The PDK used here is IHP SG13G2 with a modified .lib file: the timing, capacitance and power values were changed, while the .lef, .gds and wire RC files are unchanged. All results below are for the modified .lib, and differ from what the original PDK gives.

**src/rtl/sfu_pkg.sv**
```systemverilog
// Shared types and constants for the SFU output-side controller.
package sfu_pkg;

  typedef enum logic [1:0] {
    IDLE,
    RUN,
    DONE
  } sfu_out_state_e;

  localparam int unsigned SKID_DEPTH = 3;

  // Advances a skid-buffer pointer modulo SKID_DEPTH.
  function automatic logic [1:0] skid_ptr_inc(input logic [1:0] ptr);
    return (ptr == 2'(SKID_DEPTH - 1)) ? 2'd0 : ptr + 2'd1;
  endfunction

endpackage

```
**src/rtl/sfu_out_skid.sv**
```systemverilog
// Three-entry register FIFO that retimes registered FIFO read data onto the
// downstream ready/valid stream.
module sfu_out_skid
  import sfu_pkg::*;
#(
  parameter int unsigned DATA_WIDTH = 32
) (
  input  logic                  clk,
  input  logic                  rst_n,
  input  logic                  push,
  input  logic [DATA_WIDTH-1:0] push_data,
  input  logic                  pop,
  output logic [1:0]            cnt,
  output logic [DATA_WIDTH-1:0] head
);

  logic [DATA_WIDTH-1:0] mem_q [SKID_DEPTH];
  logic [DATA_WIDTH-1:0] mem_d [SKID_DEPTH];
  logic [1:0]            wr_ptr_q, wr_ptr_d;
  logic [1:0]            rd_ptr_q, rd_ptr_d;
  logic [1:0]            cnt_q, cnt_d;

  always_comb begin
    mem_d    = mem_q;
    wr_ptr_d = wr_ptr_q;
    rd_ptr_d = rd_ptr_q;
    cnt_d    = cnt_q;
    if (push) begin
      mem_d[wr_ptr_q] = push_data;
      wr_ptr_d        = skid_ptr_inc(wr_ptr_q);
    end
    if (pop) begin
      rd_ptr_d = skid_ptr_inc(rd_ptr_q);
    end
    case ({push, pop})
      2'b10:   cnt_d = cnt_q + 2'd1;
      2'b01:   cnt_d = cnt_q - 2'd1;
      default: cnt_d = cnt_q;
    endcase
  end

  always_ff @(posedge clk or negedge rst_n) begin
    if (!rst_n) begin
      for (int unsigned i = 0; i < SKID_DEPTH; i++) begin
        mem_q[i] <= '0;
      end
      wr_ptr_q <= '0;
      rd_ptr_q <= '0;
      cnt_q    <= '0;
    end else begin
      mem_q    <= mem_d;
      wr_ptr_q <= wr_ptr_d;
      rd_ptr_q <= rd_ptr_d;
      cnt_q    <= cnt_d;
    end
  end

  assign cnt  = cnt_q;
  assign head = mem_q[rd_ptr_q];

endmodule

```
**src/rtl/sfu_out_ctrl.sv**
```systemverilog
// Job sequencer for the SFU output FIFO: admits cfg_len results, tracks exact
// FIFO occupancy, and drains read data through a skid buffer to the output.
module sfu_out_ctrl
  import sfu_pkg::*;
#(
  parameter int unsigned FIFO_DEPTH = 16,
  parameter int unsigned DATA_WIDTH = 32,
  parameter int unsigned LEN_WIDTH  = 16
) (
  input  logic                  clk,
  input  logic                  rst_n,
  input  logic                  start,
  input  logic [LEN_WIDTH-1:0]  cfg_len,
  output logic                  busy,
  output logic                  done,
  input  logic                  in_valid,
  output logic                  in_ready,
  input  logic [DATA_WIDTH-1:0] in_data,
  output logic                  fifo_wr_en,
  output logic [DATA_WIDTH-1:0] fifo_data_in,
  input  logic                  fifo_full,
  output logic                  fifo_rd_en,
  input  logic [DATA_WIDTH-1:0] fifo_data_out,
  input  logic                  fifo_data_valid,
  output logic                  out_valid,
  input  logic                  out_ready,
  output logic [DATA_WIDTH-1:0] out_data,
  output logic                  out_last
);

  localparam int unsigned OCC_W = $clog2(FIFO_DEPTH) + 1;

  sfu_out_state_e        state_q, state_d;
  logic [LEN_WIDTH-1:0]  len_q, len_d;
  logic [LEN_WIDTH-1:0]  in_cnt_q, in_cnt_d;
  logic [LEN_WIDTH-1:0]  out_cnt_q, out_cnt_d;
  logic [OCC_W-1:0]      occ_q, occ_d;
  logic                  inflight_q, inflight_d;

  logic [1:0]            skid_cnt;
  logic [DATA_WIDTH-1:0] skid_head;
  logic                  out_hs;
  logic                  last_pos;

  sfu_out_skid #(
    .DATA_WIDTH(DATA_WIDTH)
  ) u_skid (
    .clk      (clk),
    .rst_n    (rst_n),
    .push     (fifo_data_valid),
    .push_data(fifo_data_out),
    .pop      (out_hs),
    .cnt      (skid_cnt),
    .head     (skid_head)
  );

  always_comb begin
    state_d    = state_q;
    len_d      = len_q;
    in_cnt_d   = in_cnt_q;
    out_cnt_d  = out_cnt_q;
    occ_d      = occ_q;

    busy       = (state_q != IDLE);
    done       = (state_q == DONE);

    in_ready     = (state_q == RUN) && !fifo_full && (in_cnt_q != len_q);
    fifo_wr_en   = in_valid && in_ready;
    fifo_data_in = in_data;

    // Reads are throttled only by in-flight plus buffered entries, so a full
    // skid can never be overrun and out_ready never reaches the read request.
    fifo_rd_en = (state_q == RUN) && (occ_q != '0) &&
                 (({2'b00, inflight_q} + {1'b0, skid_cnt}) < 3'(SKID_DEPTH));
    inflight_d = fifo_rd_en;

    last_pos  = (out_cnt_q == len_q - LEN_WIDTH'(1));
    out_valid = (skid_cnt != 2'd0);
    out_data  = skid_head;
    out_last  = out_valid && last_pos;
    out_hs    = out_valid && out_ready;

    case ({fifo_wr_en, fifo_rd_en})
      2'b10:   occ_d = occ_q + OCC_W'(1);
      2'b01:   occ_d = occ_q - OCC_W'(1);
      default: occ_d = occ_q;
    endcase

    if (fifo_wr_en) in_cnt_d  = in_cnt_q + LEN_WIDTH'(1);
    if (out_hs)     out_cnt_d = out_cnt_q + LEN_WIDTH'(1);

    case (state_q)
      IDLE: begin
        if (start) begin
          len_d     = cfg_len;
          in_cnt_d  = '0;
          out_cnt_d = '0;
          state_d   = (cfg_len == '0) ? DONE : RUN;
        end
      end
      RUN: begin
        if (out_hs && last_pos) state_d = DONE;
      end
      DONE:    state_d = IDLE;
      default: state_d = IDLE;
    endcase
  end

  always_ff @(posedge clk or negedge rst_n) begin
    if (!rst_n) begin
      state_q    <= IDLE;
      len_q      <= '0;
      in_cnt_q   <= '0;
      out_cnt_q  <= '0;
      occ_q      <= '0;
      inflight_q <= 1'b0;
    end else begin
      state_q    <= state_d;
      len_q      <= len_d;
      in_cnt_q   <= in_cnt_d;
      out_cnt_q  <= out_cnt_d;
      occ_q      <= occ_d;
      inflight_q <= inflight_d;
    end
  end

  // Read data may only return for a read issued the previous cycle.
  assert property (@(posedge clk) disable iff (!rst_n) fifo_data_valid |-> inflight_q);

endmodule
```
**config.mk**
```make
export PLATFORM = ihp-sg13g2
export DESIGN_NAME = sfu_out_ctrl
export DESIGN_NICKNAME = d
export VERILOG_FILES = /design/src/rtl/sfu_pkg.sv /design/src/rtl/sfu_out_skid.sv /design/src/rtl/sfu_out_ctrl.sv
export SDC_FILE = /design/constraint.sdc
export NUM_CORES = 1
export LEC_CHECK = 0
export BUFFER_PORTS_ARGS = -buffer_cell sg13g2_buf_2
export CAP_MARGIN = 20
export CELL_PAD_IN_SITES_DETAIL_PLACEMENT = 1
export CELL_PAD_IN_SITES_GLOBAL_PLACEMENT = 2
export CORE_MARGIN = 22
export CORE_UTILIZATION = 40
export DETAILED_ROUTE_END_ITERATION = 16
export GPL_ROUTABILITY_DRIVEN = 0
export LIB_FILES = /design/modified/sg13g2_stdcell_typ_1p20V_25C.lib
export PLACE_DENSITY_LB_ADDON = 0.15
export SYNTH_ARGS = -nofsm -noshare
export SYNTH_HDL_FRONTEND = slang
export SYNTH_SLANG_ARGS = --single-unit
```
**constraint.sdc**
```tcl
create_clock -name clk -period 3.32 [get_ports clk]
set_input_delay 0.332 -clock clk [delete_from_list [all_inputs] [get_ports clk]]
set_output_delay 0.332 -clock clk [all_outputs]
set_load 0.03 [all_outputs]
```
**ihp-sg13g2_excerpts/config.mk**
```make
# From ihp-sg13g2/config.mk (excerpt)
# A value set with ?= is a default, which the design's own settings replace.
export DONT_USE_CELLS += \
sg13g2_lgcp_1 \
sg13g2_sighold \
sg13g2_slgcp_1 \
sg13g2_dfrbp_2
export MIN_ROUTING_LAYER    ?= Metal2
export MAX_ROUTING_LAYER    ?= Metal5
```
**ihp-sg13g2_excerpts/tech.lef**
```lef
# From ihp-sg13g2/lef/sg13g2_tech.lef (excerpt)
LAYER Metal1
  TYPE ROUTING ;
  DIRECTION HORIZONTAL ;
  PITCH 0.42 ;
  WIDTH 0.16 ;
END Metal1
LAYER Metal2
  TYPE ROUTING ;
  DIRECTION VERTICAL ;
  PITCH 0.48 ;
  WIDTH 0.20 ;
END Metal2
LAYER Metal3
  TYPE ROUTING ;
  DIRECTION HORIZONTAL ;
  PITCH 0.42 ;
  WIDTH 0.20 ;
END Metal3
LAYER Metal4
  TYPE ROUTING ;
  DIRECTION VERTICAL ;
  PITCH 0.48 ;
  WIDTH 0.20 ;
END Metal4
LAYER Metal5
  TYPE ROUTING ;
  DIRECTION HORIZONTAL ;
  PITCH 0.42 ;
  WIDTH 0.20 ;
END Metal5
# From ihp-sg13g2/lef/sg13g2_stdcell.lef (excerpt)
SITE CoreSite
  CLASS CORE ;
  SIZE 0.48 BY 3.78 ;
END CoreSite
```
**ihp-sg13g2_excerpts/setRC.tcl**
```tcl
# From ihp-sg13g2/setRC.tcl (excerpt)
# kohm/um and pF/um, for estimates until the routed wires are extracted.
set_layer_rc -layer Metal2 -resistance 2.53519E-03 -capacitance 1.69121E-04
set_layer_rc -layer Metal3 -resistance 1.54329E-03 -capacitance 1.82832E-04
set_layer_rc -layer Metal4 -resistance 6.31424E-04 -capacitance 1.66454E-04
set_layer_rc -layer Metal5 -resistance 6.84051E-04 -capacitance 8.57431E-05
set_wire_rc -signal -resistance 2.07259E-03 -capacitance 1.73072E-04
set_wire_rc -clock -resistance 2.48603E-03 -capacitance 1.44812E-04
```
**ihp-sg13g2_excerpts/modified/cells.lib**
```liberty
/* modified .lib: these are not the original PDK's values */
/* Excerpt of the modified library that the flow read. Cells: for some kinds of gate, the type with
   the most instances after synthesis. It also covers part of the worst setup path after layout.
   Delay tables are given for some arcs of that path, cut to the rows and columns near its slews and
   loads. Of an arc's conditions, only those that set its delay on the path are kept. Further tables
   are examples, with their first few index points only. Other cells, attributes and tables are
   omitted. */
/* /design/modified/sg13g2_stdcell_typ_1p20V_25C.lib (modified) */
library (sg13g2_stdcell_typ_1p20V_25C) {
  delay_model : table_lookup;
  capacitive_load_unit (1,pf);
  leakage_power_unit : "1pW";
  time_unit : "1ns";
  voltage_unit : "1V";
  input_threshold_pct_fall : 50;
  input_threshold_pct_rise : 50;
  nom_voltage : 1.2;
  output_threshold_pct_fall : 50;
  output_threshold_pct_rise : 50;
  slew_lower_threshold_pct_fall : 20;
  slew_lower_threshold_pct_rise : 20;
  slew_upper_threshold_pct_fall : 80;
  slew_upper_threshold_pct_rise : 80;
  power_lut_template (POWER_7x7ds1) {
    variable_1 : input_transition_time;
    variable_2 : total_output_net_capacitance;
  }
  lu_table_template (TIMING_DELAY_7x7ds1) {
    variable_1 : input_net_transition;
    variable_2 : total_output_net_capacitance;
  }
  power_lut_template (passive_POWER_7x1ds1) {
    variable_1 : input_transition_time;
  }
  cell (sg13g2_a21oi_1) {
    area : 9.072;
    cell_leakage_power : 133.938;
    pin (Y) {
      direction : "output";
      function : "!((A1*A2)+B1)";
      max_capacitance : 0.3;
      timing () {
        related_pin : "A1";
        timing_sense : negative_unate;
        timing_type : combinational;
        cell_rise (TIMING_DELAY_7x7ds1) {
          index_1 ("0.0186, 0.0966, 0.174");
          index_2 ("0.001, 0.0234, 0.039");
          values ( \
            "0.0670816, 0.255545, 0.384292", \
            "0.103886, 0.301962, 0.431315", \
            "0.124033, 0.340986, 0.471986" \
          );
        }
      }
    }
    pin (A1) {
      direction : "input";
      capacitance : 0.00289336;
    }
    pin (A2) {
      direction : "input";
      capacitance : 0.00292751;
    }
    pin (B1) {
      direction : "input";
      capacitance : 0.00276316;
    }
  }
  cell (sg13g2_and2_1) {
    area : 9.072;
    cell_leakage_power : 130.73;
    pin (X) {
      direction : "output";
      function : "(A*B)";
      max_capacitance : 0.3;
      timing () {
        related_pin : "A";
        timing_sense : positive_unate;
        timing_type : combinational;
        cell_rise (TIMING_DELAY_7x7ds1) {
          index_1 ("0.0186, 0.0966");
          index_2 ("0.001, 0.0234");
          values ( \
            "0.0702754, 0.143187", \
            "0.104396, 0.17834" \
          );
        }
      }
    }
    pin (A) {
      direction : "input";
      capacitance : 0.00246628;
    }
    pin (B) {
      direction : "input";
      capacitance : 0.00246004;
    }
  }
  cell (sg13g2_buf_1) {
    area : 7.2576;
    cell_leakage_power : 124.658;
    pin (X) {
      direction : "output";
      function : "A";
      max_capacitance : 0.3;
      timing () {
        related_pin : "A";
        timing_sense : positive_unate;
        timing_type : combinational;
        cell_fall (TIMING_DELAY_7x7ds1) {
          index_1 ("0.174, 0.3294, 0.6408");
          index_2 ("0.001, 0.0234, 0.039");
          values ( \
            "0.162348, 0.251735, 0.305724", \
            "0.204397, 0.299667, 0.35351", \
            "0.259752, 0.365399, 0.419296" \
          );
        }
      }
    }
    pin (A) {
      direction : "input";
      capacitance : 0.00251236;
    }
  }
  cell (sg13g2_dfrbpq_1) {
    area : 48.9888;
    cell_leakage_power : 689.197;
    pin (Q) {
      direction : "output";
      function : "IQ";
      max_capacitance : 0.3;
      timing () {
        related_pin : "CLK";
        timing_sense : non_unate;
        timing_type : rising_edge;
        cell_fall (TIMING_DELAY_7x7ds1) {
          index_1 ("0.0186, 0.0966, 0.174");
          index_2 ("0.0234, 0.039, 0.0648");
          values ( \
            "0.276036, 0.321725, 0.397134", \
            "0.325846, 0.371716, 0.447085", \
            "0.359181, 0.405001, 0.480347" \
          );
        }
      }
    }
    pin (CLK) {
      direction : "input";
      capacitance : 0.00235423;
      internal_power () {
        rise_power (passive_POWER_7x1ds1) {
          index_1 ("0.0186, 0.0966");
          values ( \
            "0.0122619, 0.0118332" \
          );
        }
      }
    }
    pin (D) {
      direction : "input";
      capacitance : 0.00120668;
    }
    pin (RESET_B) {
      direction : "input";
      capacitance : 0.00432366;
    }
    ff (IQ,IQN) {
      clear : "RESET_B'";
      clocked_on : "CLK";
      next_state : "D";
    }
  }
  cell (sg13g2_inv_1) {
    area : 5.4432;
    cell_leakage_power : 49.7725;
    pin (Y) {
      direction : "output";
      function : "!(A)";
      max_capacitance : 0.3;
      timing () {
        related_pin : "A";
        timing_sense : negative_unate;
        timing_type : combinational;
        cell_rise (TIMING_DELAY_7x7ds1) {
          index_1 ("0.0186, 0.0966");
          index_2 ("0.001, 0.0234");
          values ( \
            "0.0281736, 0.116309", \
            "0.0545718, 0.174509" \
          );
        }
      }
    }
    pin (A) {
      direction : "input";
      capacitance : 0.00341227;
    }
  }
  cell (sg13g2_mux2_1) {
    area : 18.144;
    cell_leakage_power : 201.998;
    pin (X) {
      direction : "output";
      function : "(!S*A0)+(S*A1)";
      max_capacitance : 0.3;
      timing () {
        related_pin : "A0";
        timing_sense : positive_unate;
        timing_type : combinational;
        cell_rise (TIMING_DELAY_7x7ds1) {
          index_1 ("0.0186, 0.0966, 0.174");
          index_2 ("0.001, 0.0234, 0.039");
          values ( \
            "0.0668757, 0.126655, 0.16423", \
            "0.0969375, 0.156998, 0.194655", \
            "0.117394, 0.178211, 0.215989" \
          );
        }
      }
      internal_power () {
        related_pin : "S";
        rise_power (POWER_7x7ds1) {
          index_1 ("0.0186, 0.0966");
          index_2 ("0.001, 0.0234, 0.039");
          values ( \
            "0.0108921, 0.0113488, 0.0113818", \
            "0.0107825, 0.0112161, 0.0112862" \
          );
        }
      }
    }
    pin (A0) {
      direction : "input";
      capacitance : 0.00266933;
    }
    pin (A1) {
      direction : "input";
      capacitance : 0.00276923;
    }
    pin (S) {
      direction : "input";
      capacitance : 0.0048483;
    }
  }
  cell (sg13g2_nand2_1) {
    area : 7.2576;
    cell_leakage_power : 129.181;
    pin (Y) {
      direction : "output";
      function : "!(A*B)";
      max_capacitance : 0.3;
    }
    pin (A) {
      direction : "input";
      capacitance : 0.00245304;
    }
    pin (B) {
      direction : "input";
      capacitance : 0.0025314;
    }
  }
  cell (sg13g2_nand4_1) {
    area : 10.8864;
    pin (Y) {
      direction : "output";
      function : "!(A*B*C*D)";
      max_capacitance : 0.3;
      timing () {
        related_pin : "C";
        timing_sense : negative_unate;
        timing_type : combinational;
        cell_fall (TIMING_DELAY_7x7ds1) {
          index_1 ("0.174, 0.3294");
          index_2 ("0.001, 0.0234");
          values ( \
            "0.122763, 0.31317", \
            "0.149237, 0.359991" \
          );
        }
      }
    }
    pin (A) {
      direction : "input";
      capacitance : 0.00244038;
    }
    pin (B) {
      direction : "input";
      capacitance : 0.00255879;
    }
    pin (C) {
      direction : "input";
      capacitance : 0.00257471;
    }
    pin (D) {
      direction : "input";
      capacitance : 0.00254944;
    }
  }
  cell (sg13g2_nor2_1) {
    area : 7.2576;
    cell_leakage_power : 97.8497;
    pin (Y) {
      direction : "output";
      function : "!(A+B)";
      max_capacitance : 0.3;
    }
    pin (A) {
      direction : "input";
      capacitance : 0.00364882;
    }
    pin (B) {
      direction : "input";
      capacitance : 0.00350287;
    }
  }
  cell (sg13g2_nor4_2) {
    area : 21.7728;
    pin (Y) {
      direction : "output";
      function : "!(A+B+C+D)";
      max_capacitance : 0.6;
      timing () {
        related_pin : "B";
        timing_sense : negative_unate;
        timing_type : combinational;
        cell_rise (TIMING_DELAY_7x7ds1) {
          index_1 ("0.0966, 0.174");
          index_2 ("0.001, 0.0468");
          values ( \
            "0.205564, 0.636336", \
            "0.231323, 0.669462" \
          );
        }
      }
    }
    pin (A) {
      direction : "input";
      capacitance : 0.00691066;
    }
    pin (B) {
      direction : "input";
      capacitance : 0.00686059;
    }
    pin (C) {
      direction : "input";
      capacitance : 0.00680647;
    }
    pin (D) {
      direction : "input";
      capacitance : 0.00664076;
    }
  }
  cell (sg13g2_o21ai_1) {
    area : 9.072;
    cell_leakage_power : 206.423;
    pin (Y) {
      direction : "output";
      function : "!((A1+A2)*B1)";
      max_capacitance : 0.3;
      timing () {
        related_pin : "A1";
        timing_sense : negative_unate;
        timing_type : combinational;
        cell_rise (TIMING_DELAY_7x7ds1) {
          index_1 ("0.0186, 0.0966, 0.174");
          index_2 ("0.001, 0.0234");
          values ( \
            "0.0568153, 0.190083", \
            "0.0810461, 0.217627", \
            "0.0968014, 0.2412" \
          );
        }
      }
    }
    pin (A1) {
      direction : "input";
      capacitance : 0.00367499;
    }
    pin (A2) {
      direction : "input";
      capacitance : 0.00364125;
    }
    pin (B1) {
      direction : "input";
      capacitance : 0.0034985;
    }
  }
  cell (sg13g2_or2_1) {
    area : 9.072;
    cell_leakage_power : 171.194;
    pin (X) {
      direction : "output";
      function : "(A+B)";
      max_capacitance : 0.3;
      timing () {
        related_pin : "A";
        timing_sense : positive_unate;
        timing_type : combinational;
        cell_rise (TIMING_DELAY_7x7ds1) {
          index_1 ("0.0186, 0.0966");
          index_2 ("0.001, 0.0234, 0.039");
          values ( \
            "0.0580577, 0.126011, 0.170747", \
            "0.0963363, 0.164829, 0.209619" \
          );
        }
      }
    }
    pin (A) {
      direction : "input";
      capacitance : 0.00286375;
    }
    pin (B) {
      direction : "input";
      capacitance : 0.00266466;
    }
  }
  cell (sg13g2_xnor2_1) {
    area : 14.5152;
    cell_leakage_power : 210.348;
    pin (Y) {
      direction : "output";
      function : "!(A^B)";
      max_capacitance : 0.3;
      timing () {
        related_pin : "B";
        timing_sense : positive_unate;
        timing_type : combinational;
        when : "A";
        cell_fall (TIMING_DELAY_7x7ds1) {
          index_1 ("0.0186, 0.0966, 0.174");
          index_2 ("0.001, 0.0234");
          values ( \
            "0.0733787, 0.166454", \
            "0.106037, 0.201573", \
            "0.127243, 0.223959" \
          );
        }
      }
      internal_power () {
        related_pin : "B";
        rise_power (POWER_7x7ds1) {
          index_1 ("0.0186, 0.0966, 0.174");
          index_2 ("0.001, 0.0234");
          values ( \
            "0.0112956, 0.0112487", \
            "0.0108168, 0.0110407", \
            "0.0108247, 0.0110605" \
          );
        }
      }
    }
    pin (A) {
      direction : "input";
      capacitance : 0.00483474;
    }
    pin (B) {
      direction : "input";
      capacitance : 0.00437595;
    }
  }
}
```
The following results are with the modified .lib, not the original.
Use of the excerpt's cells after synthesis.
Instances and area: dfrbpq_1 (count 158, total area 7740.2 sq um); mux2_1 (count 112, total area 2032.1 sq um); buf_1 (count 69, total area 500.8 sq um); nor2_1 (count 50, total area 362.9 sq um); nand2_1 (count 47, total area 341.1 sq um); o21ai_1 (count 46, total area 417.3 sq um); xnor2_1 (count 44, total area 638.7 sq um); a21oi_1 (count 37, total area 335.7 sq um); nand4_1 (count 14, total area 152.4 sq um); inv_1 (count 14, total area 76.2 sq um); and2_1 (count 10, total area 90.7 sq um); or2_1 (count 5, total area 45.4 sq um); nor4_2 (count 4, total area 87.1 sq um); types not in the excerpt (19) (count 132, total area 1480.4 sq um); total (count 742, total area 14300.9 sq um).

Slew, load and delay along the final worst setup path. With extracted wires. A load is pins plus wire; the timer also models wire resistance, so a delay can differ from the table's value at that load.

Path kind: reg2out. Launch clock arrival: 0.6368 ns.

Arcs: dfrbpq_1 (timing arc CLK -> Q, transitions rise -> fall, wire delay to the input 0.0000 ns, slew at the input 0.0372 ns, output load 0.0357 pF, cell delay 0.3240 ns); nor4_2 (timing arc B -> Y, transitions fall -> rise, wire delay to the input 0.0001 ns, slew at the input 0.1513 ns, output load 0.0095 pF, cell delay 0.3045 ns); nand4_1 (timing arc C -> Y, transitions rise -> fall, wire delay to the input 0.0001 ns, slew at the input 0.2343 ns, output load 0.0142 pF, cell delay 0.2502 ns); buf_1 (timing arc A -> X, transitions fall -> fall, wire delay to the input 0.0002 ns, slew at the input 0.1982 ns, output load 0.0112 pF, cell delay 0.2102 ns); xnor2_1 (timing arc B -> Y, transitions fall -> fall, wire delay to the input 0.0001 ns, slew at the input 0.0737 ns, output load 0.0047 pF, cell delay 0.1123 ns); o21ai_1 (timing arc A1 -> Y, transitions fall -> rise, wire delay to the input 0.0000 ns, slew at the input 0.0546 ns, output load 0.0042 pF, cell delay 0.0870 ns); nand4_1 (timing arc D -> Y, transitions rise -> fall, wire delay to the input 0.0000 ns, slew at the input 0.0703 ns, output load 0.0133 pF, cell delay 0.1986 ns); nor4_1 (timing arc A -> Y, transitions fall -> rise, wire delay to the input 0.0001 ns, slew at the input 0.1794 ns, output load 0.0073 pF, cell delay 0.3663 ns); buf_2 (timing arc A -> X, transitions rise -> rise, wire delay to the input 0.0001 ns, slew at the input 0.2915 ns, output load 0.0330 pF, cell delay 0.3034 ns).

Arrival time: 2.7944 ns. Required time: 2.9880 ns. Path slack: 0.1936 ns.

The following results are with the modified .lib, not the original.
==> results_dict.tcl <==
set metrics [dict create \
    status "finished with violations" \
    violations "fanout limit" \
    grt_pass1_vias 6658 \
    track_usage 0.0752 \
    drc 0 \
    grt_max_degree 17 \
    synthCells 742 \
    slew_violations 0 \
    vias 5946 \
    synth_area_leaders "dfrbpq_1 54%, mux2_1 14%, xnor2_1 4.5%" \
    slew_headroom 0.557 \
    p_leak_nw 1020 \
    hold_viol 0 \
    num_rows 49 \
    regToRegSetupSlack_ns 0.94 \
    areaGrowthSynthToFinish_pct 22.8 \
    powerDensity_mw_per_mm2 496 \
    cts_inserted_buffers 49 \
    coreArea_mm2 0.0349 \
    layout_min_cycle_time_ns 3.13 \
    cts_num_sinks 158 \
    wl_per_cell_um 32.0 \
    cts_tree "built" \
    ant_nets 0 \
    worstMarginPinSlew_ns 1.11 \
    syn_area_mm2 0.0143 \
    dpl.hpwl_um 23000 \
    skew_ns 0.00677 \
    clockBufferDepth 3 \
    synth_largest_area_cell "dfrbpq_1" \
    diodes 0 \
    synthDominantCellAreaShare 0.541 \
    synth.net_count 829 \
    rsz0062_at_grt "no" \
    wl_metal3_um 13200 \
    grt_first_pass_wirelength_um 47200 \
    clkLatencyLatePin_ns 0.64 \
    chipHeight_um 233 \
    drv_cap 0 \
    crit_required_ns 2.99 \
    h-tree-depth 5 \
    die_w_um 233 \
    worstPathMaxFanout 6 \
    period_share 0.942 \
    initial_core_util 0.409 \
    yosysWarnings 1 \
    wl_metal4_um 295 \
    seq_area_frac_synth 0.541 \
    worst_setup_path_start_kind "flop" \
    ys_ff_latch 158 \
    peakVddDrop_mv 4.96 \
    dieArea_mm2 0.0543 \
    critPathKind "reg -> out" \
    yosysUniqueCellTypes 32 \
    drtIter0Drc 226 \
    pin_count 158 \
    gr-total-overflow 0 \
    wl_um 30300 \
    crit_path_end_kind "primary output" \
    tap_cells 0 \
    vias_per_cell 6.30 \
    drive_above_1_share 0.165 \
    finalSetupTns_ns 0 \
    dr.pass1.iters 4 \
    place_area_mm2 0.0152 \
    final_cell_area_mm2 0.0176 \
    cts-root-buf "buf_8" \
    drv_fanout 1 \
    clk_pin_slew_ns 0.04 \
    nNetsFinal 1031 \
    fmaxAchievable_ghz 0.320 \
    antenna_found_initial 0 \
    arrival_ns 2.79 \
    synth.avg_cell_area_um2 19.3 \
    synthFlopType "dfrbpq_1" \
    finalSetupViolations 0 \
    metal2_length_um 16800 \
    holdCritPathClass "in -> reg" \
    portBuffers 93 \
]
-- synthesized netlist by cell type, drive strengths merged, types with 2 or more instances --
library cell	n
a221oi	2
nand4	14
and2	10
or2	5
a21o	4
nor2	50
nor2b	39
o21ai	46
nand3b	4
nand2b	6
nand2	47
nor3	11
dfrbpq	158
a22oi	5
nand3	11
xor2	27
xnor2	44
a21oi	37
nor4	13
mux2	113
and3	7
inv	15
buf	71
-- flip-flops by register name, summed over array words and instances, names as in the netlist --
| register | count |
|---|---|
| in_cnt_q | 16 |
| inflight_q | 1 |
| len_q | 16 |
| occ_q | 5 |
| out_cnt_q | 16 |
| state_q | 2 |
| u_skid.cnt | 2 |
| u_skid.mem_q | 96 |
| u_skid.rd_ptr_q | 2 |
| u_skid.wr_ptr_q | 2 |
-- placed cells by master, fill, tap and decap left out --
master and instances:
a21o_1 4, a21oi_1 37, a221oi_1 2, a22oi_1 5, and2_1 10, and3_1 7
and4_1 1, buf_1 76, buf_16 16, buf_2 95, buf_4 3, buf_8 34
dfrbpq_1 158, dlygate4sd3_1 49, inv_1 14, inv_2 1, mux2_1 112, mux2_2 1
nand2_1 47, nand2b_1 6, nand3_1 11, nand3b_1 4, nand4_1 14, nor2_1 50
nor2b_1 38, nor2b_2 1, nor3_1 10, nor3_2 1, nor4_1 9, nor4_2 4
o21ai_1 46, or2_1 5, or3_1 1, or4_1 1, xnor2_1 44, xor2_1 27
-- per-layer routing --
layer | vias to the layer above | share of wire | global-route usage
Metal5 | - | 0 | 0
Metal4 | 0 | 0.0098 | 0.0000807
Metal3 | 62 | 0.44 | 0.120
Metal2 | 2843 | 0.55 | 0.188
Metal1 | 3041 | - | -
-- stage by stage --
stage | hold WS [ns] | utilization | power, W | setup slack, ns | std cells
6_report | 0.0546 | 0.502 | 0.00872 | 0.194 | 944
5_1_grt | 0.0781 | 0.502 | 0.00911 | 0.00683 | 944
4_1_cts | 0.0437 | 0.502 | 0.00879 | 0.0834 | 943
3_5_place_dp | 0.359 | 0.436 | 0.00674 | 0.679 | 842
3_3_place_gp | 0.357 | 0.436 | 0.00666 | 0.671 | 842
2_1_floorplan | 0.338 | - | 0.00599 | 0.825 | 742
-- power breakdown --
part | internal, W | switching (W) | total [W]
Combinational | 0.00126 | 0.00115 | 0.00242
Clock | 0.00138 | 0.000631 | 0.00201
Sequential | 0.00396 | 0.000326 | 0.00429
-- worst max-delay path: stages (launching register included) --
cell and delay, ns:
dfrbpq_1 0.32, nor4_2 0.30, nand4_1 0.25, buf_1 0.21, xnor2_1 0.11, o21ai_1 0.09, nand4_1 0.20, nor4_1 0.37
buf_2 0.30
-- worst paths after layout --
path | startpoint | end | cells after the start
min reg2reg | u_skid.mem_q[29]$_DFFE_PN0P_ | u_skid.mem_q[29]$_DFFE_PN0P_ | 1
max | len_q[1]$_DFFE_PN0P_ | out_last | 8
min | out_ready | u_skid.cnt[1]$_DFFE_PN0P_ | 4
max in group asynchronous | rst_n | out_cnt_q[4]$_DFF_PN0_ | 4
min in group asynchronous | rst_n | u_skid.mem_q[73]$_DFFE_PN0P_ | 2
max reg2reg | u_skid.cnt[1]$_DFFE_PN0P_ | out_cnt_q[15]$_DFF_PN0_ | 7
-- area by class of cell --
class | instances | area, um2
Inverter | 15 | 83.5
Clock buffer | 51 | 1520
Multi-Input combinational cell | 498 | 5950
Timing Repair Buffer | 222 | 2270
Sequential cell | 158 | 7740
Fill cell | 2186 | 17400
-- timing repair --
item                       CTS  global route
resized for setup            0             1
hold endpoints to repair   114             0
setup endpoints to repair    1             1
pin swaps                    2             1
setup buffers                1             1
hold buffers                49             0
-- kinds of logic (layout without fill, tap and decap cells) --
logic type,after synthesis,count (layout),synth area share
DFF,158,158,0.541
buffers and inverters,86,288,0.0431
muxes,113,113,0.143
AOI/OAI and AO/OA,94,94,0.0620
and+or+nand+nor,220,220,0.138
xor gates and xnor gates,71,71,0.0721
Power figures use the tool's default switching activity.
